Note: the PDK is modified. The flow below ran on IHP SG13G2 with a modified .lib file, in which the cells' delays, pin capacitances and power were randomly rescaled. The results are therefore not those of the original IHP SG13G2. The other PDK files (.lef, .gds, wire RC) are unchanged.

`src/rtl/tt_um_hoene_led_pkg.sv`:
```
// Shared definitions for the multi-channel LED PWM generator.
// Mode encodings as seen on the mode input.
package tt_um_hoene_led_pkg;

  typedef enum logic [1:0] {
    MODE_DIRECT = 2'b00,
    MODE_FADE   = 2'b01,
    MODE_BLANK  = 2'b10,
    MODE_TEST   = 2'b11
  } mode_e;

endpackage

```
`src/rtl/tt_um_hoene_led_pwm_multi_if.sv`:
```
// Bus between the serial-to-parallel stage and the LED PWM block.
// The master drives duties and control; the slave returns LED drive and status.
interface tt_um_hoene_led_pwm_multi_if #(
  parameter int CHANNELS       = 3,
  parameter int WIDTH          = 10,
  parameter int FADE_DIV_WIDTH = 8
);

  logic [CHANNELS*WIDTH-1:0] data_in;
  logic                      store;
  logic [1:0]                mode;
  logic [FADE_DIV_WIDTH-1:0] fade_div;
  logic [CHANNELS-1:0]       pwm_out;
  logic                      period_start;
  logic                      busy;

  modport master (
    output data_in, store, mode, fade_div,
    input  pwm_out, period_start, busy
  );

  modport slave (
    input  data_in, store, mode, fade_div,
    output pwm_out, period_start, busy
  );

endinterface

```
`src/rtl/tt_um_hoene_pwm_channel.sv`:
```
// One PWM channel: shadow target, active duty, fade step and compare.
// The active duty only moves on the period wrap edge.
module tt_um_hoene_pwm_channel
  import tt_um_hoene_led_pkg::*;
#(
  parameter int WIDTH = 10
) (
  input  logic             clk,
  input  logic             rst,
  input  logic [WIDTH-1:0] cnt_i,
  input  logic             wrap_i,
  input  logic             step_en_i,
  input  mode_e            mode_i,
  input  logic             store_i,
  input  logic [WIDTH-1:0] duty_i,
  output logic             pwm_o,
  output logic             diff_o
);

  logic [WIDTH-1:0] target_q, target_d;
  logic [WIDTH-1:0] cur_q, cur_d;
  logic             pwm_q, pwm_d;

  always_comb begin
    target_d = store_i ? duty_i : target_q;
    cur_d    = cur_q;
    if (wrap_i) begin
      unique case (mode_i)
        MODE_DIRECT: cur_d = target_q;
        MODE_FADE: begin
          if (step_en_i) begin
            if (cur_q < target_q)
              cur_d = cur_q + 1'b1;
            else if (cur_q > target_q)
              cur_d = cur_q - 1'b1;
          end
        end
        default: cur_d = cur_q;
      endcase
    end
  end

  always_comb begin
    pwm_d = 1'b0;
    unique case (mode_i)
      MODE_BLANK: pwm_d = 1'b0;
      MODE_TEST:  pwm_d = 1'b1;
      default:    pwm_d = (cnt_i < cur_q);
    endcase
  end

  always_ff @(posedge clk) begin
    if (rst) begin
      target_q <= '0;
      cur_q    <= '0;
      pwm_q    <= 1'b0;
    end else begin
      target_q <= target_d;
      cur_q    <= cur_d;
      pwm_q    <= pwm_d;
    end
  end

  assign pwm_o  = pwm_q;
  assign diff_o = (cur_q != target_q);

endmodule

```
`src/rtl/tt_um_hoene_led_pwm_multi.sv`:
```
// Multi-channel LED PWM with double-buffered duties and linear fade.
// Owns the period counter, fade divider and status outputs.
module tt_um_hoene_led_pwm_multi
  import tt_um_hoene_led_pkg::*;
#(
  parameter int CHANNELS       = 3,
  parameter int WIDTH          = 10,
  parameter int FADE_DIV_WIDTH = 8
) (
  input logic clk,
  input logic rst,
  tt_um_hoene_led_pwm_multi_if.slave bus
);

  // Last count value before the wrap: 2^WIDTH-2.
  localparam logic [WIDTH-1:0] CNT_LAST =
    {{(WIDTH-1){1'b1}}, 1'b0};

  logic [WIDTH-1:0]          cnt_q, cnt_d;
  logic [FADE_DIV_WIDTH-1:0] fcnt_q, fcnt_d;
  logic                      ps_q;
  logic                      busy_q;
  logic                      wrap;
  logic                      step_en;
  mode_e                     mode;
  logic [CHANNELS-1:0]       diff;
  logic [CHANNELS-1:0]       pwm;

  assign mode    = mode_e'(bus.mode);
  assign wrap    = (cnt_q == CNT_LAST);
  assign step_en = wrap && (mode == MODE_FADE) &&
                   (fcnt_q == bus.fade_div);

  always_comb begin
    cnt_d  = wrap ? '0 : cnt_q + 1'b1;
    fcnt_d = fcnt_q;
    if (wrap && (mode == MODE_FADE))
      fcnt_d = step_en ? '0 : fcnt_q + 1'b1;
  end

  always_ff @(posedge clk) begin
    if (rst) begin
      cnt_q  <= '0;
      fcnt_q <= '0;
      ps_q   <= 1'b0;
      busy_q <= 1'b0;
    end else begin
      cnt_q  <= cnt_d;
      fcnt_q <= fcnt_d;
      ps_q   <= (cnt_q == '0);
      busy_q <= |diff;
    end
  end

  for (genvar i = 0; i < CHANNELS; i++) begin : g_ch
    tt_um_hoene_pwm_channel #(
      .WIDTH(WIDTH)
    ) u_ch (
      .clk      (clk),
      .rst      (rst),
      .cnt_i    (cnt_q),
      .wrap_i   (wrap),
      .step_en_i(step_en),
      .mode_i   (mode),
      .store_i  (bus.store),
      .duty_i   (bus.data_in[i*WIDTH +: WIDTH]),
      .pwm_o    (pwm[i]),
      .diff_o   (diff[i])
    );
  end

  assign bus.pwm_out      = pwm;
  assign bus.period_start = ps_q;
  assign bus.busy         = busy_q;

endmodule

```
`src/flat_wrapper.sv`:
```
// flat-port wrapper written by rule: the top's interface ports become plain ports
module tt_um_hoene_led_pwm_multi_flat import tt_um_hoene_led_pkg::*;
#(
  parameter int CHANNELS       = 3,
  parameter int WIDTH          = 10,
  parameter int FADE_DIV_WIDTH = 8
)
  (clk, rst, bus_data_in, bus_store, bus_mode, bus_fade_div, bus_pwm_out, bus_period_start, bus_busy);
  tt_um_hoene_led_pwm_multi_if #(.CHANNELS(CHANNELS), .WIDTH(WIDTH), .FADE_DIV_WIDTH(FADE_DIV_WIDTH)) bus_i ();
  input logic clk;
  input logic rst;
  input wire logic [$bits(bus_i.data_in)-1:0] bus_data_in;
  input wire logic [$bits(bus_i.store)-1:0] bus_store;
  input wire logic [$bits(bus_i.mode)-1:0] bus_mode;
  input wire logic [$bits(bus_i.fade_div)-1:0] bus_fade_div;
  output wire logic [$bits(bus_i.pwm_out)-1:0] bus_pwm_out;
  output wire logic [$bits(bus_i.period_start)-1:0] bus_period_start;
  output wire logic [$bits(bus_i.busy)-1:0] bus_busy;
  assign bus_i.data_in = bus_data_in;
  assign bus_i.store = bus_store;
  assign bus_i.mode = bus_mode;
  assign bus_i.fade_div = bus_fade_div;
  assign bus_pwm_out = bus_i.pwm_out;
  assign bus_period_start = bus_i.period_start;
  assign bus_busy = bus_i.busy;
  tt_um_hoene_led_pwm_multi #(.CHANNELS(CHANNELS), .WIDTH(WIDTH), .FADE_DIV_WIDTH(FADE_DIV_WIDTH)) u_core (.clk(clk), .rst(rst), .bus(bus_i));
endmodule
```
`config.mk`:
```
export PLATFORM = ihp-sg13g2
export DESIGN_NAME = tt_um_hoene_led_pwm_multi_flat
export DESIGN_NICKNAME = d
export VERILOG_FILES = /design/src/rtl/tt_um_hoene_led_pkg.sv /design/src/rtl/tt_um_hoene_led_pwm_multi_if.sv /design/src/rtl/tt_um_hoene_pwm_channel.sv /design/src/rtl/tt_um_hoene_led_pwm_multi.sv /design/src/flat_wrapper.sv
export SDC_FILE = /design/constraint.sdc
export NUM_CORES = 1
export LEC_CHECK = 0
export BUFFER_PORTS_ARGS = -buffer_cell sg13g2_buf_2
export CORE_ASPECT_RATIO = 1.75
export CORE_UTILIZATION = 45
export CTS_BUF_LIST = sg13g2_buf_4 sg13g2_buf_8
export DETAILED_ROUTE_END_ITERATION = 7
export HOLD_SLACK_MARGIN = 0.02
export LIB_FILES = /design/modified/sg13g2_stdcell_typ_1p20V_25C.lib
export PLACE_DENSITY = 0.75
export SYNTH_ARGS = -nofsm -noshare
export SYNTH_HDL_FRONTEND = slang
export SYNTH_SLANG_ARGS = --single-unit
```
`constraint.sdc`:
```
create_clock -name clk -period 2 [get_ports clk]
set_clock_uncertainty 0.15 [all_clocks]
set_input_delay 0.1 -clock clk [delete_from_list [all_inputs] [get_ports clk]]
set_output_delay 0.1 -clock clk [all_outputs]
set_load 0.03 [all_outputs]
```
`ihp-sg13g2_excerpts/config.mk`:
```
# Excerpt of ihp-sg13g2/config.mk
# A value set with ?= is a default, which the design's own settings replace.
export DONT_USE_CELLS += \
sg13g2_lgcp_1 \
sg13g2_sighold \
sg13g2_slgcp_1 \
sg13g2_dfrbp_2
export MIN_ROUTING_LAYER    ?= Metal2
export MAX_ROUTING_LAYER    ?= Metal5
```
`ihp-sg13g2_excerpts/tech.lef`:
```
# Excerpt of ihp-sg13g2/lef/sg13g2_tech.lef
LAYER Metal1
  TYPE ROUTING ;
  DIRECTION HORIZONTAL ;
  PITCH 0.42 ;
  WIDTH 0.16 ;
END Metal1
LAYER Metal2
  TYPE ROUTING ;
  DIRECTION VERTICAL ;
  PITCH 0.48 ;
  WIDTH 0.20 ;
END Metal2
LAYER Metal3
  TYPE ROUTING ;
  DIRECTION HORIZONTAL ;
  PITCH 0.42 ;
  WIDTH 0.20 ;
END Metal3
LAYER Metal4
  TYPE ROUTING ;
  DIRECTION VERTICAL ;
  PITCH 0.48 ;
  WIDTH 0.20 ;
END Metal4
LAYER Metal5
  TYPE ROUTING ;
  DIRECTION HORIZONTAL ;
  PITCH 0.42 ;
  WIDTH 0.20 ;
END Metal5
# Excerpt of ihp-sg13g2/lef/sg13g2_stdcell.lef
SITE CoreSite
  CLASS CORE ;
  SIZE 0.48 BY 3.78 ;
END CoreSite
```
`ihp-sg13g2_excerpts/setRC.tcl`:
```
# Excerpt of ihp-sg13g2/setRC.tcl
# kohm/um and pF/um, for estimates until the routed wires are extracted.
set_layer_rc -layer Metal2 -resistance 2.53519E-03 -capacitance 1.69121E-04
set_layer_rc -layer Metal3 -resistance 1.54329E-03 -capacitance 1.82832E-04
set_layer_rc -layer Metal4 -resistance 6.31424E-04 -capacitance 1.66454E-04
set_layer_rc -layer Metal5 -resistance 6.84051E-04 -capacitance 8.57431E-05
set_wire_rc -signal -resistance 2.07259E-03 -capacitance 1.73072E-04
set_wire_rc -clock -resistance 2.48603E-03 -capacitance 1.44812E-04
```
`ihp-sg13g2_excerpts/modified/cells.lib`:
```
/* Modified .lib (not the original IHP SG13G2 values) */
/* An excerpt, not the whole library; the values are the modified ones that the flow read. Cells:
   for some kinds of gate, the type with the most total area after synthesis of run 1. Some cells of
   the worst setup path after synthesis of run 1 are included. Some of that path's arcs have their
   delay table, with only the index points near the path's slews and loads. Where several tables fit
   an arc's edges, the slowest sets its delay; tables that set no delay on this path are left out.
   Further tables are examples, with their first few index points only. Other cells, attributes and
   tables are omitted. */
/* /design/modified/sg13g2_stdcell_typ_1p20V_25C.lib (modified) */
library (sg13g2_stdcell_typ_1p20V_25C) {
  delay_model : table_lookup;
  capacitive_load_unit (1,pf);
  leakage_power_unit : "1pW";
  time_unit : "1ns";
  voltage_unit : "1V";
  nom_voltage : 1.2;
  power_lut_template (POWER_7x7ds1) {
    variable_1 : input_transition_time;
    variable_2 : total_output_net_capacitance;
  }
  lu_table_template (TIMING_DELAY_7x7ds1) {
    variable_1 : input_net_transition;
    variable_2 : total_output_net_capacitance;
  }
  power_lut_template (passive_POWER_7x1ds1) {
    variable_1 : input_transition_time;
  }
  cell (sg13g2_a21oi_1) {
    area : 9.072;
    cell_leakage_power : 117.911;
    pin (Y) {
      direction : "output";
      function : "!((A1*A2)+B1)";
    }
    pin (A1) {
      direction : "input";
      capacitance : 0.00241114;
      rise_capacitance : 0.00238874;
      fall_capacitance : 0.00243354;
    }
    pin (A2) {
      direction : "input";
      capacitance : 0.00243959;
      rise_capacitance : 0.00247666;
      fall_capacitance : 0.00240253;
    }
    pin (B1) {
      direction : "input";
      capacitance : 0.00230263;
      rise_capacitance : 0.00235904;
      fall_capacitance : 0.00224623;
    }
  }
  cell (sg13g2_a22oi_1) {
    area : 10.8486;
    pin (Y) {
      direction : "output";
      function : "!((A1*A2)+(B1*B2))";
      timing () {
        related_pin : "B1";
        timing_sense : negative_unate;
        timing_type : combinational;
        when : "(A1 * !A2)";
        cell_rise (TIMING_DELAY_7x7ds1) {
          index_1 ("0.0186, 0.0966");
          index_2 ("0.001, 0.0234");
          values ( \
            "0.0638537, 0.211999", \
            "0.0981048, 0.252254" \
          );
        }
      }
    }
    pin (A1) {
      direction : "input";
      capacitance : 0.00248289;
      rise_capacitance : 0.00246446;
      fall_capacitance : 0.00250132;
    }
    pin (A2) {
      direction : "input";
      capacitance : 0.00247655;
      rise_capacitance : 0.00251765;
      fall_capacitance : 0.00243546;
    }
    pin (B1) {
      direction : "input";
      capacitance : 0.0024303;
      rise_capacitance : 0.00254004;
      fall_capacitance : 0.00232056;
    }
    pin (B2) {
      direction : "input";
      capacitance : 0.00241231;
      rise_capacitance : 0.00246303;
      fall_capacitance : 0.0023616;
    }
  }
  cell (sg13g2_and2_1) {
    area : 9.072;
    cell_leakage_power : 129.353;
    pin (X) {
      direction : "output";
      function : "(A*B)";
    }
    pin (A) {
      direction : "input";
      capacitance : 0.0019832;
      rise_capacitance : 0.00198461;
      fall_capacitance : 0.00198178;
    }
    pin (B) {
      direction : "input";
      capacitance : 0.00197817;
      rise_capacitance : 0.00201981;
      fall_capacitance : 0.00193654;
    }
  }
  cell (sg13g2_and4_1) {
    area : 14.5152;
    pin (X) {
      direction : "output";
      function : "(A*B*C*D)";
      timing () {
        related_pin : "C";
        timing_sense : positive_unate;
        timing_type : combinational;
        cell_fall (TIMING_DELAY_7x7ds1) {
          index_1 ("0.0186, 0.0966");
          index_2 ("0.001, 0.0234");
          values ( \
            "0.0474415, 0.0855394", \
            "0.0726187, 0.111217" \
          );
        }
      }
    }
    pin (A) {
      direction : "input";
      capacitance : 0.00184842;
      rise_capacitance : 0.00183799;
      fall_capacitance : 0.00185885;
    }
    pin (B) {
      direction : "input";
      capacitance : 0.00194672;
      rise_capacitance : 0.0019736;
      fall_capacitance : 0.00191982;
    }
    pin (C) {
      direction : "input";
      capacitance : 0.00194313;
      rise_capacitance : 0.00197728;
      fall_capacitance : 0.00190898;
    }
    pin (D) {
      direction : "input";
      capacitance : 0.00194934;
      rise_capacitance : 0.00199085;
      fall_capacitance : 0.00190782;
    }
  }
  cell (sg13g2_buf_1) {
    area : 7.2576;
    cell_leakage_power : 76.1187;
    pin (X) {
      direction : "output";
      function : "A";
    }
    pin (A) {
      direction : "input";
      capacitance : 0.00205968;
      rise_capacitance : 0.00208638;
      fall_capacitance : 0.00203299;
    }
  }
  cell (sg13g2_buf_8) {
    area : 23.5872;
    pin (X) {
      direction : "output";
      function : "A";
      timing () {
        related_pin : "A";
        timing_sense : positive_unate;
        timing_type : combinational;
        cell_rise (TIMING_DELAY_7x7ds1) {
          index_1 ("0.0186, 0.0966");
          index_2 ("0.001, 0.1872");
          values ( \
            "0.0413441, 0.0952461", \
            "0.0693221, 0.124094" \
          );
        }
      }
    }
    pin (A) {
      direction : "input";
      capacitance : 0.00779486;
      rise_capacitance : 0.00792505;
      fall_capacitance : 0.00766468;
    }
  }
  cell (sg13g2_dfrbpq_1) {
    area : 48.9888;
    cell_leakage_power : 393.097;
    pin (Q) {
      direction : "output";
      function : "IQ";
      timing () {
        related_pin : "CLK";
        timing_sense : non_unate;
        timing_type : rising_edge;
        cell_rise (TIMING_DELAY_7x7ds1) {
          index_1 ("0.0186, 0.0966, 0.174");
          index_2 ("0.001, 0.0234");
          values ( \
            "0.148496, 0.210478", \
            "0.184189, 0.246717", \
            "0.208574, 0.270987" \
          );
        }
      }
    }
    pin (CLK) {
      direction : "input";
      capacitance : 0.00213265;
      rise_capacitance : 0.0022864;
      fall_capacitance : 0.00195328;
      internal_power () {
        rise_power (passive_POWER_7x1ds1) {
          index_1 ("0.0186, 0.0966");
          values ( \
            "0.00850604, 0.00820859" \
          );
        }
      }
    }
    pin (D) {
      direction : "input";
      capacitance : 0.00109311;
      rise_capacitance : 0.00108534;
      fall_capacitance : 0.00110088;
    }
    pin (RESET_B) {
      direction : "input";
      capacitance : 0.00391673;
      rise_capacitance : 0.00392437;
      fall_capacitance : 0.00391035;
    }
    ff (IQ,IQN) {
      clear : "RESET_B'";
      clocked_on : "CLK";
      next_state : "D";
    }
  }
  cell (sg13g2_inv_1) {
    area : 5.4432;
    cell_leakage_power : 37.1719;
    pin (Y) {
      direction : "output";
      function : "!(A)";
      timing () {
        related_pin : "A";
        timing_sense : negative_unate;
        timing_type : combinational;
        cell_rise (TIMING_DELAY_7x7ds1) {
          index_1 ("0.0186, 0.0966, 0.174");
          index_2 ("0.001, 0.0234, 0.039");
          values ( \
            "0.0131614, 0.054334, 0.0820077", \
            "0.0254934, 0.0815226, 0.110299", \
            "0.031654, 0.103059, 0.135192" \
          );
        }
      }
    }
    pin (A) {
      direction : "input";
      capacitance : 0.00197854;
      rise_capacitance : 0.00201425;
      fall_capacitance : 0.00194284;
    }
  }
  cell (sg13g2_mux2_1) {
    area : 18.144;
    cell_leakage_power : 182.291;
    pin (X) {
      direction : "output";
      function : "(!S*A0)+(S*A1)";
      timing () {
        related_pin : "A0";
        timing_sense : positive_unate;
        timing_type : combinational;
        cell_rise (TIMING_DELAY_7x7ds1) {
          index_1 ("0.0186, 0.0966, 0.174");
          index_2 ("0.001, 0.0234, 0.039");
          values ( \
            "0.0692086, 0.131073, 0.169959", \
            "0.100319, 0.162475, 0.201445", \
            "0.121489, 0.184428, 0.223523" \
          );
        }
      }
      internal_power () {
        related_pin : "S";
        rise_power (POWER_7x7ds1) {
          index_1 ("0.0186, 0.0966, 0.174");
          index_2 ("0.001, 0.0234, 0.039");
          values ( \
            "0.00798756, 0.00832249, 0.00834669", \
            "0.00790718, 0.00822512, 0.00827651", \
            "0.00787972, 0.00813536, 0.00818957" \
          );
        }
      }
    }
    pin (A0) {
      direction : "input";
      capacitance : 0.00186297;
      rise_capacitance : 0.00189142;
      fall_capacitance : 0.00183451;
    }
    pin (A1) {
      direction : "input";
      capacitance : 0.00193269;
      rise_capacitance : 0.00196102;
      fall_capacitance : 0.00190435;
    }
    pin (S) {
      direction : "input";
      capacitance : 0.00338371;
      rise_capacitance : 0.00341472;
      fall_capacitance : 0.0033527;
    }
  }
  cell (sg13g2_nand2_1) {
    area : 7.2576;
    cell_leakage_power : 51.9972;
    pin (Y) {
      direction : "output";
      function : "!(A*B)";
      internal_power () {
        related_pin : "B";
        rise_power (POWER_7x7ds1) {
          index_1 ("0.0186, 0.0966");
          index_2 ("0.001, 0.0234");
          values ( \
            "0.00191815, 0.00206323", \
            "0.00176814, 0.00192937" \
          );
        }
      }
    }
    pin (A) {
      direction : "input";
      capacitance : 0.00245304;
      rise_capacitance : 0.00248849;
      fall_capacitance : 0.00241759;
    }
    pin (B) {
      direction : "input";
      capacitance : 0.0025314;
      rise_capacitance : 0.00263163;
      fall_capacitance : 0.00243117;
    }
  }
  cell (sg13g2_nand2b_2) {
    area : 14.5152;
    pin (Y) {
      direction : "output";
      function : "!(!A_N*B)";
      timing () {
        related_pin : "A_N";
        timing_sense : positive_unate;
        timing_type : combinational;
        cell_rise (TIMING_DELAY_7x7ds1) {
          index_1 ("0.0186, 0.0966, 0.174");
          index_2 ("0.001, 0.0468");
          values ( \
            "0.0679004, 0.13623", \
            "0.107314, 0.176272", \
            "0.133942, 0.204032" \
          );
        }
      }
    }
    pin (A_N) {
      direction : "input";
      capacitance : 0.00186973;
      rise_capacitance : 0.00189728;
      fall_capacitance : 0.00184219;
    }
    pin (B) {
      direction : "input";
      capacitance : 0.00477331;
      rise_capacitance : 0.00485212;
      fall_capacitance : 0.0046945;
    }
  }
  cell (sg13g2_nor2_1) {
    area : 7.2576;
    cell_leakage_power : 56.388;
    pin (Y) {
      direction : "output";
      function : "!(A+B)";
      timing () {
        related_pin : "A";
        timing_sense : negative_unate;
        timing_type : combinational;
        cell_rise (TIMING_DELAY_7x7ds1) {
          index_1 ("0.0186, 0.0966");
          index_2 ("0.001, 0.0234");
          values ( \
            "0.0276856, 0.114125", \
            "0.043303, 0.134666" \
          );
        }
      }
    }
    pin (A) {
      direction : "input";
      capacitance : 0.00255417;
      rise_capacitance : 0.00253023;
      fall_capacitance : 0.00257811;
    }
    pin (B) {
      direction : "input";
      capacitance : 0.00245201;
      rise_capacitance : 0.00251393;
      fall_capacitance : 0.00239009;
    }
  }
  cell (sg13g2_o21ai_1) {
    area : 9.072;
    cell_leakage_power : 89.9144;
    pin (Y) {
      direction : "output";
      function : "!((A1+A2)*B1)";
      timing () {
        related_pin : "A2";
        timing_sense : negative_unate;
        timing_type : combinational;
        cell_fall (TIMING_DELAY_7x7ds1) {
          index_1 ("0.0966, 0.174, 0.3294");
          index_2 ("0.001, 0.0234, 0.039");
          values ( \
            "0.060063, 0.161991, 0.224407", \
            "0.0722604, 0.189746, 0.25512", \
            "0.0866897, 0.234441, 0.307686" \
          );
        }
      }
    }
    pin (A1) {
      direction : "input";
      capacitance : 0.00262981;
      rise_capacitance : 0.00270206;
      fall_capacitance : 0.00255756;
    }
    pin (A2) {
      direction : "input";
      capacitance : 0.00260567;
      rise_capacitance : 0.00275148;
      fall_capacitance : 0.00245985;
    }
    pin (B1) {
      direction : "input";
      capacitance : 0.00250351;
      rise_capacitance : 0.0025737;
      fall_capacitance : 0.00243332;
    }
  }
  cell (sg13g2_or3_1) {
    area : 12.7008;
    pin (X) {
      direction : "output";
      function : "(A+B+C)";
      timing () {
        related_pin : "A";
        timing_sense : positive_unate;
        timing_type : combinational;
        cell_fall (TIMING_DELAY_7x7ds1) {
          index_1 ("0.0186, 0.0966");
          index_2 ("0.001, 0.0234, 0.039");
          values ( \
            "0.109031, 0.170485, 0.201541", \
            "0.131178, 0.192759, 0.224108" \
          );
        }
      }
    }
    pin (A) {
      direction : "input";
      capacitance : 0.00186785;
      rise_capacitance : 0.00187546;
      fall_capacitance : 0.00186024;
    }
    pin (B) {
      direction : "input";
      capacitance : 0.00181989;
      rise_capacitance : 0.00184635;
      fall_capacitance : 0.00179343;
    }
    pin (C) {
      direction : "input";
      capacitance : 0.00173022;
      rise_capacitance : 0.00179956;
      fall_capacitance : 0.00166088;
    }
  }
  cell (sg13g2_or4_1) {
    area : 14.5152;
    cell_leakage_power : 98.0461;
    pin (X) {
      direction : "output";
      function : "(A+B+C+D)";
    }
    pin (A) {
      direction : "input";
      capacitance : 0.00186325;
      rise_capacitance : 0.00187273;
      fall_capacitance : 0.00185377;
    }
    pin (B) {
      direction : "input";
      capacitance : 0.00179795;
      rise_capacitance : 0.00182322;
      fall_capacitance : 0.00177268;
    }
    pin (C) {
      direction : "input";
      capacitance : 0.00177436;
      rise_capacitance : 0.00181107;
      fall_capacitance : 0.00173766;
    }
    pin (D) {
      direction : "input";
      capacitance : 0.00171525;
      rise_capacitance : 0.00179033;
      fall_capacitance : 0.00164017;
    }
  }
  cell (sg13g2_tiehi) {
    area : 7.2576;
    cell_leakage_power : 50.5175;
    pin (L_HI) {
      direction : "output";
      function : "1";
    }
  }
  cell (sg13g2_xnor2_1) {
    area : 14.5152;
    cell_leakage_power : 223.982;
    pin (Y) {
      direction : "output";
      function : "!(A^B)";
      timing () {
        related_pin : "A";
        timing_sense : non_unate;
        timing_type : combinational;
        cell_rise (TIMING_DELAY_7x7ds1) {
          index_1 ("0.0186, 0.0966");
          index_2 ("0.001, 0.0234, 0.039");
          values ( \
            "0.0326377, 0.111849, 0.165808", \
            "0.0491627, 0.13115, 0.185327" \
          );
        }
      }
    }
    pin (A) {
      direction : "input";
      capacitance : 0.00466609;
      rise_capacitance : 0.00469363;
      fall_capacitance : 0.00463854;
    }
    pin (B) {
      direction : "input";
      capacitance : 0.0042233;
      rise_capacitance : 0.00424098;
      fall_capacitance : 0.00420562;
    }
  }
}
```
# results with the modified .lib
# == Word-level counts from Yosys, hierarchy flattened ==
# Index checks and enable logic that the tools add are counted.
# totals
register_bits,83
input_bits,43
out_inout_bits,5
# classes
addsub,8
order_cmp,9
n_eq_ne,12
muxes,16
reduce_logical,10
# ops
operator,count
$mux 10,9
$lt 10x10->1,6
$pmux 10 s2,3
$add 10x1->10 const B,4
$gt 10x10->1,3
$ne 10x10->1,3
$sub 10x1->10 const B,3
$reduce_and 4->1,3
$eq 10x10->1 const B,1
$logic_not 10->1,1
$ne 3x3->1 const B,3
$add 8x1->8 const B,1
$eq 8x8->1,1
$mux 8,1
$pmux 1 s2,3
$eq 2x2->1 const B,2
$reduce_or 3->1,1
$eq 2x1->1 const B,1
$logic_and 1x1->1,2
$logic_not 2->1,1
$ne 2x1->1 const B,1
$reduce_bool 2->1,1
$reduce_or 2->1,1

# == Depth between registers and ports, before layout ==
# Gate-level depths: netlist of run 1.
# depth
word_depth,5
depth_mapped,12
depth_no_buf,8

# == Hierarchy ==
# A second synthesis of run 1 with hierarchy kept.
# hier_totals
hier_cells,880
area_unflattened_um2,11749.2
# by_module_without_submodules
mod,n_inst,cells_per_inst,area_each_um2
tt_um_hoene_pwm_channel,3,256,3269.3
tt_um_hoene_led_pwm_multi,1,112,1941.4

# == Worst setup path after synthesis of run 1 ==
# OpenSTA, ideal clock, no wires.
# synth_path
kind,register -> register
start,register u_core.g_ch[0].u_ch.cur_q[7]
end,register u_core.g_ch[0].u_ch.cur_q[9]
setup_time_ns,0.133
t_arrival_ns,1.195
required_ns,1.717
setup_slack_ns,0.523
path_stages_with_launch,11
path_cell_list,dfrbpq_1 -> buf_8 -> nand2b_2 -> nand4_1 -> a21o_2 -> and4_1 -> or3_1 -> buf_16 -> a22oi_1 -> o21ai_1 -> a221oi_1
# synth_via
elab_chain_len,5
# synth_lines
item,line_no,source
start: declaration,tt_um_hoene_pwm_channel.sv:21,"logic [WIDTH-1:0] cur_q, cur_d;"
start signal: assignment,tt_um_hoene_pwm_channel.sv:59,cur_q <= cur_d;
$sub 10x1->10,tt_um_hoene_pwm_channel.sv:35,cur_d = cur_q - 1'b1;
$mux 10,tt_um_hoene_pwm_channel.sv:34,else if (cur_q > target_q)
$mux 10,tt_um_hoene_pwm_channel.sv:32,if (cur_q < target_q)
$mux 10,tt_um_hoene_pwm_channel.sv:31,if (step_en_i) begin
$pmux 10 s2,tt_um_hoene_pwm_channel.sv:28,unique case (mode_i)
# Parallel ways exist; a longest one is shown, timed or not. The select of a mux whose other input is x is not followed.
# A chain may end at the register's enable or synchronous reset.

# == Worst setup path after layout of run 1 ==
# layout_path
start,register u_core.g_ch[0].u_ch.cur_q[5]
end,register u_core.g_ch[0].u_ch.cur_q[9]
# Same word-level chain as after synthesis.

# == Cells and area after synthesis of run 1, for the excerpt's cell types ==
# synth_cell_usage
cell_type,count,total_area_um2
dfrbpq_1,83,4066.1
mux2_1,57,1034.2
nand2_1,109,791.1
a21oi_1,81,734.8
buf_1,68,493.5
xnor2_1,30,435.5
nor2_1,54,391.9
o21ai_1,33,299.4
inv_1,37,201.4
buf_8,8,188.7
and2_1,16,145.2
a22oi_1,10,108.5
and4_1,5,72.6
or4_1,3,43.5
or3_1,3,38.1
nand2b_2,1,14.5
tiehi,1,7.3
other types (23),275,2952.0
total,874,12018.2

# == Slew, load and delay along the worst setup path after synthesis of run 1 ==
# OpenSTA, ideal clock, no wires.
# synth_path_start
kind,register -> register
launch_clk_at_ns,0.0000
# synth_arcs
cell_type,arc,edges,input_transition_ns,fanout,load_pF,cell_delay_ns
dfrbpq_1,CLK->Q,rise->rise,0.0000,1,0.0079,0.1591
buf_8,A->X,rise->rise,0.0416,6,0.0141,0.0534
nand2b_2,A_N->Y,rise->rise,0.0161,2,0.0052,0.0728
nand4_1,C->Y,rise->fall,0.0286,4,0.0091,0.1467
a21o_2,B1->X,fall->fall,0.1365,4,0.0087,0.1990
and4_1,C->X,fall->fall,0.0460,2,0.0068,0.0661
or3_1,A->X,fall->fall,0.0239,1,0.0153,0.1496
buf_16,A->X,fall->fall,0.0582,5,0.0148,0.0624
a22oi_1,B1->Y,fall->rise,0.0149,3,0.0071,0.1027
o21ai_1,A2->Y,rise->fall,0.1106,1,0.0024,0.0686
a221oi_1,B1->Y,fall->rise,0.0351,1,0.0011,0.1141
# synth_path_end
t_arrival_ns,1.1946
required_ns,1.7173
setup_slack_ns,0.5226

# results with the modified .lib
==> metrics.yaml, run 1 <==
floorplanning:
  die-height_um: 251.2
  initial_core_util: 0.4621
  dieArea_um2: 39820
  core_area_um2: 26010
  placementRows: 56
  tap_cells: 0
  io_pins: 48
  die_width_um: 158.5
timing:
  setup_viol: 0
  min_period_ps: 1785
  worst_pin_slew_ps: 242.1
  slew_headroom: 0.9034
  fmax_mhz: 560.2
  hold_violations: 0
  drv_fanout: 1
  tns_ps: 0
  holdWs_ps: 33.66
  finalMaxSlewViolations: 0
  period_share: 0.8925
  rsz0062_at_grt: "false"
route:
  vias: 6395
  drtPass1Iterations: 4
  wl_metal2_um: 13920
  dr.first_iter.drc_count: 411
  ant_nets: 0
  wl_um: 24170
  wl_metal3_um: 8588
  wl_metal4_um: 1638
  post_drt_wl_per_cell_um: 23.04
  drcViolationCount: 0
  top_layer_used: "Metal5"
  via_per_inst: 6.096
clocking:
  clk_latency_ps: 160
  cts_sinks: 83
  clockBufferDepth: 2
  clkTransAtPathRegs_ps: 20
  cts_max_level: 4
  cts-root-buf: "buf_8"
  cts_tree: "done"
  numCtsBuffers: 17
synth:
  synth_top_cell_by_area: "dfrbpq_1"
  syn_area_um2: 12020
  syn-instance-count: 874
  ys_ff_latch: 83
  seq_area_frac_synth: 0.3383
  synth_warnings: 1
  synth_top_cell_area_share: 0.3383
  syn_area_per_cell_um2: 13.75
  synth_commonest_cells: "109 x nand2_1, 83 x dfrbpq_1, 81 x a21oi_1, 77 x nand2b_1, 68 x buf_1"
  synth_flop_cell: "dfrbpq_1"
  yosysMostFrequentCell: "nand2_1"
  synth_cell_types: 40
  yosys-top-cells-area: "dfrbpq_1 34%, mux2_1 8.6%, nand2_1 6.6%"
finish:
  fin_util: 0.5262
  diodes: 0
  regArea_um2: 4066
  area_growth_pct: 13.89
  fin_nets: 1081
  fill_cells: 1573
  final_area_um2: 13690
  drive_above_1_share: 0.07245
  multi_input_area_um2: 6853
power_and_ir_drop:
  p_leak_nw: 693.3
  power_mw: 2.912
  irDropWorstVdd_mv: 2.290
  pwr_density_cell_nw_per_um2: 212.7
setup_path:
  arrival_ps: 1640
  slowest_delay_ps: 240
  reg2reg_to: "u_core.g_ch[0].u_ch.cur_q[9]"
  critical_path.top_delay_family: "compound AO/OA/AOI/OAI gates"
  cp.required_ps: 1860
  path_cells: "nand2b_1, nand4_1, a21o_2, and4_1, or3_1, a22oi_1, o21ai_1, a221oi_1"
  r2r-start: "u_core.g_ch[0].u_ch.cur_q[5]"
  path_depth: 8
  worstSetupStartpoint: "u_core.g_ch[0].u_ch.cur_q[5]"
  critPathCaptureType: "flop"
  crit_end: "u_core.g_ch[0].u_ch.cur_q[9]"
  ff2ff_path_depth: 8
  cp_max_fo: 8
  cp_slowest_cell: "dfrbpq_1"
  critPathKind: "reg -> reg"
  crit_buf_inv: 0
  r2r_slack_ps: 220
  crit_path_start_kind: "flop"
global_routing:
  grt_pass1_vias: 6169
  grt.total_usage: 0.08420
  antenna_found_initial: 0
  grt_max_degree: 17
  grt_pass1_wl_um: 39120
  gr-total-overflow: 0
run_status:
  violations: "fanout limit"
  status: "finished with violations"
place:
  dpl_cell_area_um2: 12660
  hpwl_um: 19370
  gp_congestion: 0.5315
  io_buffer_count: 47
run:
  drv_cap: 0
min_path:
  min_path_type: "in -> reg"
[registers in the layout, indices dropped and copies added (netlist names)]
name / count
u_core.g_ch.u_ch.cur_q: 30
u_core.bus.busy: 1
u_core.g_ch.u_ch.pwm_o: 3
u_core.cnt_q: 10
u_core.g_ch.u_ch.target_q: 30
u_core.fcnt_q: 8
u_core.bus.period_start: 1
[logic make-up after synthesis]
| logic type | count (synthesis) | share of synthesized area |
|---|---|---|
| simple gates | 419 | 0.3098 |
| compound gates | 148 | 0.1232 |
| buf+inv | 124 | 0.09088 |
| flops | 83 | 0.3383 |
| mux | 58 | 0.08771 |
| xor+xnor | 41 | 0.04952 |
| other cells | 1 | 0.0006039 |
[cell usage in the layout (no fill, tap or decap), drive strengths merged]
cell         netlist  routed
buf               86     132
nand2            109     109
a21oi             84      84
dfrbpq            83      83
tiehi              1      83
nand2b            78      78
mux2              58      58
nor2              54      54
inv               38      51
dlygate4sd3        0      34
o21ai             33      33
nor2b             31      31
xnor2             30      30
nand4             29      29
nand3             29      29
nor3              24      24
nor4              20      20
and2              16      16
a221oi            14      14
xor2              11      11
a22oi             10      10
a21o               7       7
and4               7       7
and3               6       6
nand3b             5       5
or3                4       4
or2                4       4
or4                3       3
[layer usage]
layer	vias to the layer above	track usage
Metal1	3295	-
Metal2	2848	0.2445
Metal5	-	0
Metal3	250	0.1056
Metal4	2	0.006336
[worst min-delay path by stage]
stage | start | endpoint | slack, ps | cells after the start
final | bus_mode[1] | u_core.g_ch[1].u_ch.cur_q[1] | 30 | 4
after global routing | bus_store | u_core.g_ch[2].u_ch.target_q[4] | 30 | 3
after CTS | bus_store | u_core.g_ch[2].u_ch.target_q[4] | 20 | 3
after detailed placement | rst | u_core.g_ch[0].u_ch.cur_q[5] | 110 | 2
after global placement | rst | u_core.g_ch[0].u_ch.cur_q[2] | 100 | 2
after floorplan | bus_data_in[20] | u_core.g_ch[2].u_ch.target_q[0] | 50 | 2
[worst reg2reg max path: stages, from the launching register on]
cell	delay, ps
dfrbpq_1	240
nand2b_1	120
nand4_1	210
a21o_2	240
and4_1	70
or3_1	180
a22oi_1	170
o21ai_1	80
a221oi_1	170
[area by class of cell]
class,count,area share
multi-input combinational,666,0.5007
sequential,83,0.2971
timing repair buffer,149,0.1078
tie,83,0.04401
clock buffer,17,0.02929
inverter,38,0.01604
clock inverter,13,0.005170
[timing repair]
item                      in CTS  in global routing
resized for setup              0                  0
setup buffers                  0                  0
hold endpoints to repair      34                  0
hold buffers                  34                  0
[report_power, final]
| group | switching, mW | internal, mW |
|---|---|---|
| clock network | 0.410 | 0.381 |
| logic | 0.169 | 0.155 |
| registers | 0.0269 | 1.77 |
| total | 0.606 | 2.30 |
[per-stage QoR]
| stage | worst slack [ps] | cells |
|---|---|---|
| after floorplan | 522.6 | 956 |
| after global placement | 326.1 | 985 |
| after detailed placement | 264.9 | 985 |
| after CTS | 251.8 | 1049 |
| after global routing | 134.0 | 1049 |
| final | 215.1 | 1049 |
No activity file was read; power rests on OpenSTA's default activity.
==> inputs of run 2 (changes only) <==
--- a/config.mk
+++ b/config.mk
@@ -8,7 +8,7 @@
 export BUFFER_PORTS_ARGS = -buffer_cell sg13g2_buf_2
 export CORE_ASPECT_RATIO = 1.75
 export CORE_UTILIZATION = 45
-export CTS_BUF_LIST = sg13g2_buf_4 sg13g2_buf_8
+export CTS_BUF_LIST = sg13g2_buf_4 sg13g2_buf_8 sg13g2_buf_16
 export DETAILED_ROUTE_END_ITERATION = 7
 export HOLD_SLACK_MARGIN = 0.02
 export LIB_FILES = /design/modified/sg13g2_stdcell_typ_1p20V_25C.lib
# results with the modified .lib
==> run 2 against run 1 <==
Against the previous run:
- clock power up 53%
- clock-buffer cell count unchanged
- critical path type unchanged
- first-iteration DRC count down 1.5%
- fmax up 0.24%
- the flow still finishes with violations (fanout limit)
==> metrics.yaml, run 2 (synthesis gave the netlist of run 1 again) <==
clocking:
  numCtsBuffers: 17
  clkTransAtPathRegs_ps: 20
  cts_max_level: 4
  clk_latency_ps: 210
  cts_tree: "done"
  clockBufferDepth: 2
  cts_resized: 0
  cts-root-buf: "buf_8"
  hold_buffers: 38
  postCtsSetupBuffers: 0
  cts_sinks: 83
timing:
  drv_fanout: 1
  rsz0062_at_grt: "false"
  worst_pin_slew_ps: 235.5
  hold_violations: 0
  min_period_ps: 1781
  setup_viol: 0
  fmax_mhz: 561.6
  finalMaxSlewViolations: 0
  slew_headroom: 0.9061
  period_share: 0.8904
  tns_ps: 0
global_routing:
  grt_pass1_vias: 6171
  gr-total-overflow: 0
  grt_max_degree: 17
  antenna_found_initial: 0
  grt_pass1_wl_um: 39420
  grt.total_usage: 0.08519
finish:
  area_growth_pct: 17.33
  mostFrequentLayoutCell: "nand2_1"
  final_cell_mix: "109 x nand2_1, 83 x dfrbpq_1, 83 x tiehi, 81 x a21oi_1, 77 x nand2b_1"
  diodes: 0
  final_area_um2: 14100
  drive_above_1_share: 0.07217
  fin_nets: 1085
  top_regs: "u_core.g_ch.u_ch.cur_q x30, u_core.g_ch.u_ch.target_q x30, u_core.cnt_q x10"
power_and_ir_drop:
  p_leak_nw: 680.0
  p_clk_frac: 0.363
  pwr-share-seq: 0.538
  pwr_density_cell_nw_per_um2: 236.9
  swShare: 0.2089
  irDropWorstVdd_mv: 2.892
  power_mw: 3.340
  internal_power_mw: 2.642
  switchingPower_uw: 697.9
  share_comb_of_total_power: 0.099
setup_path:
  cp.required_ps: 1900
  cp_max_fo: 8
  arrival_ps: 1680
  critPathKind: "reg -> reg"
  crit_path_start_kind: "flop"
  critPathCaptureType: "flop"
run_status:
  violations: "fanout limit"
  status: "finished with violations"
place:
  io_buffer_count: 47
  dpl_cell_area_um2: 12660
  hpwl_um: 19370
  gp_congestion: 0.5315
route:
  drtPass1Iterations: 4
  ant_nets: 0
  drcViolationCount: 0
  vias: 6401
  post_drt_wl_per_cell_um: 23.29
  wl_um: 24520
  via_per_inst: 6.079
  dr.first_iter.drc_count: 405
run:
  drv_cap: 0
floorplanning:
  die-height_um: 251.2
  io_pins: 48
  tap_cells: 0
  initial_core_util: 0.4621
  die_width_um: 158.5
  placementRows: 56
  dieArea_um2: 39820
  core_area_um2: 26010
min_path:
  min_path_type: "in -> reg"
==> run 2: cell count changes in the layout (fill, tap and decap cells not counted), sizes merged <==
cell and delta:
dlygate4sd3 +4
==> run 2: worst paths after layout <==
path / startpoint / end / slack [ps] / cells past startpoint
min: bus_store / u_core.g_ch[2].u_ch.target_q[9] / 20 / 4
max reg2reg: u_core.g_ch[0].u_ch.cur_q[5] / u_core.g_ch[0].u_ch.cur_q[9] / 220 / 8
min reg2reg: u_core.fcnt_q[7] / u_core.fcnt_q[7] / 120 / 2
max: u_core.g_ch[0].u_ch.cur_q[5] / u_core.g_ch[0].u_ch.cur_q[9] / 220 / 8
==> run 2: final cells by class <==
class | instances | area [um2]
clock buffer | 17 | 749.3
clock inverter | 13 | 70.76
fill | 1539 | 11910
inverter | 38 | 219.5
multi-input combinational | 666 | 6853
sequential | 83 | 4066
tie | 83 | 602.4
timing repair buffer | 153 | 1540
==> run 2: power groups by stage <==
stage	registers (mW)	logic [mW]	clock network [mW]
detailed placement	1.81	0.292	0
CTS	1.80	0.322	1.24
global placement	1.81	0.289	0
floorplan	1.80	0.226	0
global route	1.80	0.366	1.30
finish	1.80	0.329	1.21
==> run 2: layer usage <==
| layer | global-route usage | routed length (um) | vias up | part of all wire |
|---|---|---|---|---|
| Metal1 | - | - | 3302 | - |
| Metal5 | 0 | 0 | - | 0 |
| Metal3 | 0.1059 | 8683 | 235 | 0.35 |
| Metal2 | 0.2508 | 14300 | 2864 | 0.58 |
| Metal4 | 0.004263 | 1542 | 0 | 0.063 |
==> run 2: critical path: stages (launching register included) <==
cell and delay [ps]:
dfrbpq_1 240, nand2b_1 120, nand4_1 200, a21o_2 240, and4_1 70, or3_1 180, a22oi_1 170, o21ai_1 80
a221oi_1 170
==> run 2: stage by stage <==
| stage | hold WS, ps | cells | setup slack [ps] | utilization |
|---|---|---|---|---|
| after global placement | 99.90 | 985 | 326.1 | 0.4867 |
| after CTS | 20.65 | 1053 | 226.0 | 0.5421 |
| after global routing | 37.37 | 1053 | 113.3 | 0.5421 |
| final | 24.04 | 1053 | 219.3 | 0.5421 |
| after detailed placement | 105.7 | 985 | 264.9 | 0.4867 |
| after floorplan | 53.33 | 956 | 522.6 | - |
==> inputs of run 3 (changes only) <==
--- a/config.mk
+++ b/config.mk
@@ -8,7 +8,7 @@
 export BUFFER_PORTS_ARGS = -buffer_cell sg13g2_buf_2
 export CORE_ASPECT_RATIO = 1.75
 export CORE_UTILIZATION = 45
-export CTS_BUF_LIST = sg13g2_buf_4 sg13g2_buf_8 sg13g2_buf_16
+export CTS_BUF_LIST = sg13g2_buf_16
 export DETAILED_ROUTE_END_ITERATION = 7
 export HOLD_SLACK_MARGIN = 0.02
 export LIB_FILES = /design/modified/sg13g2_stdcell_typ_1p20V_25C.lib
# results with the modified .lib
==> run 3 against run 2 <==
Against the previous run:
- the run still ends with fanout limit unresolved
- largest cell class unchanged
- utilization is 0.17 points lower
- register-to-register slack hardly changed
- final cell count is 0.38% lower
- critical path type unchanged
- hold slack better by 23 ps
- clock power hardly changed
- critical endpoint unchanged
- sequential cell count stayed put
- largest power group unchanged
- via count hardly changed
- sequential power hardly changed
- clock-buffer cell count stayed put
- combinational power hardly changed
==> metrics.yaml, run 3 (synthesis gave the netlist of run 1 again) <==
run_status:
  violations: "fanout limit"
  status: "finished with violations"
timing:
  holdWs_ps: 47.44
  finalMaxSlewViolations: 0
  tns_ps: 0
  period_share: 0.8946
  drv_fanout: 1
  worst_pin_slew_ps: 237.2
  min_period_ps: 1789
  setup_viol: 0
  hold_violations: 0
  fmax_mhz: 558.9
  slew_headroom: 0.9054
  rsz0062_at_grt: "false"
global_routing:
  grt_pass1_wl_um: 39350
  antenna_found_initial: 0
  grt_pass1_vias: 6175
  grt_max_degree: 17
  gr-total-overflow: 0
  grt.total_usage: 0.08512
floorplanning:
  core_area_um2: 26010
  placementRows: 56
  io_pins: 48
  tap_cells: 0
  die-height_um: 251.2
  dieArea_um2: 39820
  initial_core_util: 0.4621
  die_width_um: 158.5
power_and_ir_drop:
  pwr_density_cell_nw_per_um2: 239.1
  p_leak_nw: 680.8
  irDropWorstVdd_mv: 7.630
setup_path:
  r2r-start: "u_core.g_ch[0].u_ch.cur_q[5]"
  critPathKind: "reg -> reg"
  slowest_delay_ps: 240
  r2r_slack_ps: 210
  path_cells: "nand2b_1, nand4_1, a21o_2, and4_1, or3_1, a22oi_1, o21ai_1, a221oi_1"
  ff2ff_path_depth: 8
  cp_max_fo: 8
  cp.required_ps: 1840
  arrival_ps: 1630
  crit_path_start_kind: "flop"
  critPathCaptureType: "flop"
  reg2reg_to: "u_core.g_ch[0].u_ch.cur_q[9]"
  cp_slowest_cell: "dfrbpq_1"
place:
  io_buffer_count: 47
  gp_congestion: 0.5315
  hpwl_um: 19370
finish:
  diodes: 0
  final_cell_mix: "109 x nand2_1, 83 x dfrbpq_1, 83 x tiehi, 81 x a21oi_1, 77 x nand2b_1"
  area_growth_pct: 16.97
  top_regs: "u_core.g_ch.u_ch.cur_q x30, u_core.g_ch.u_ch.target_q x30, u_core.cnt_q x10"
  fin_nets: 1081
  mostFrequentLayoutCell: "nand2_1"
  drive_above_1_share: 0.07245
min_path:
  min_path_type: "in -> reg"
  holdPathStages: 4
  hold_end: "u_core.g_ch[1].u_ch.cur_q[1]"
  min-delay-start: "bus_mode[1]"
clocking:
  cts_max_level: 4
  clkTransAtPathRegs_ps: 20
  clockBufferDepth: 2
  cts_sinks: 83
  clk_latency_ps: 150
  numCtsBuffers: 17
  cts_tree: "done"
  postCtsSetupBuffers: 0
  cts-root-buf: "buf_16"
route:
  dr.first_iter.drc_count: 412
  drcViolationCount: 0
  wl_um: 24450
  wl_metal3_um: 8663
  vias: 6404
  ant_nets: 0
  wl_metal2_um: 14240
  post_drt_wl_per_cell_um: 23.31
  via_per_inst: 6.105
  drtPass1Iterations: 5
  wl_metal4_um: 1541
run:
  drv_cap: 0
==> run 3: cell types whose count changed in the layout (fill, tap and decap cells not counted) <==
cell	previous run	this run
dlygate4sd3_1	38	34
buf_16	16	17
buf_8	1	0
==> run 3: critical path, delay by kind of cell (launching register included) <==
family / cells / cell delay [ps]
AO/OA/AOI/OAI: 4 / 660
AND/OR/NAND/NOR: 4 / 570
flip-flops: 1 / 240
==> run 3: through the flow <==
step | setup slack, ps | area [um2] | utilization | power, mW | cells
global route | 105.6 | 14060 | 0.5405 | 3.487 | 1049
finish | 210.9 | 14060 | 0.5405 | 3.361 | 1049
global placement | 326.1 | 12660 | 0.4867 | 2.096 | 985
CTS | 220.3 | 14060 | 0.5405 | 3.380 | 1049
floorplan | 522.6 | 12610 | - | 2.023 | 956
detailed placement | 264.9 | 12660 | 0.4867 | 2.100 | 985
==> run 3: worst max path at each step <==
stage,startpoint,end,slack (ps),cells past startpoint
after floorplan,u_core.g_ch[0].u_ch.cur_q[7],u_core.g_ch[0].u_ch.cur_q[9],520,10
after global placement,u_core.g_ch[0].u_ch.cur_q[5],u_core.g_ch[0].u_ch.cur_q[9],330,8
after detailed placement,u_core.g_ch[0].u_ch.cur_q[5],u_core.g_ch[0].u_ch.cur_q[9],260,8
after CTS,u_core.g_ch[0].u_ch.target_q[7],u_core.g_ch[0].u_ch.cur_q[9],220,8
after global routing,u_core.g_ch[0].u_ch.cur_q[5],u_core.g_ch[0].u_ch.cur_q[9],110,8
final,u_core.g_ch[0].u_ch.cur_q[5],u_core.g_ch[0].u_ch.cur_q[9],210,8
==> run 3: layer usage <==
metal / track usage / up-vias / part of all wire
Metal1: - / 3292 / -
Metal4: 0.005876 / 2 / 0.063
Metal3: 0.1060 / 233 / 0.35
Metal5: 0 / - / 0.00016
Metal2: 0.2487 / 2877 / 0.58
==> run 3: report_power, final <==
part           switching [mW]  internal [mW]
combinational           0.171          0.155
sequential             0.0272           1.77
clock                   0.497          0.739
==> run 3: timing repair <==
action / 4_1_cts / 5_1_grt
resized for setup: 0 / 0
hold endpoints to repair: 34 / 0
hold buffers: 34 / 0
==> run 3: cell type report <==
type	count	area, um2
Fill cell	1546	11950
Multi-Input combinational cell	666	6853
Sequential cell	83	4066
Timing Repair Buffer	149	1475
Clock buffer	17	771.1
Tie cell	83	602.4
Inverter	38	219.5
Clock inverter	13	70.76
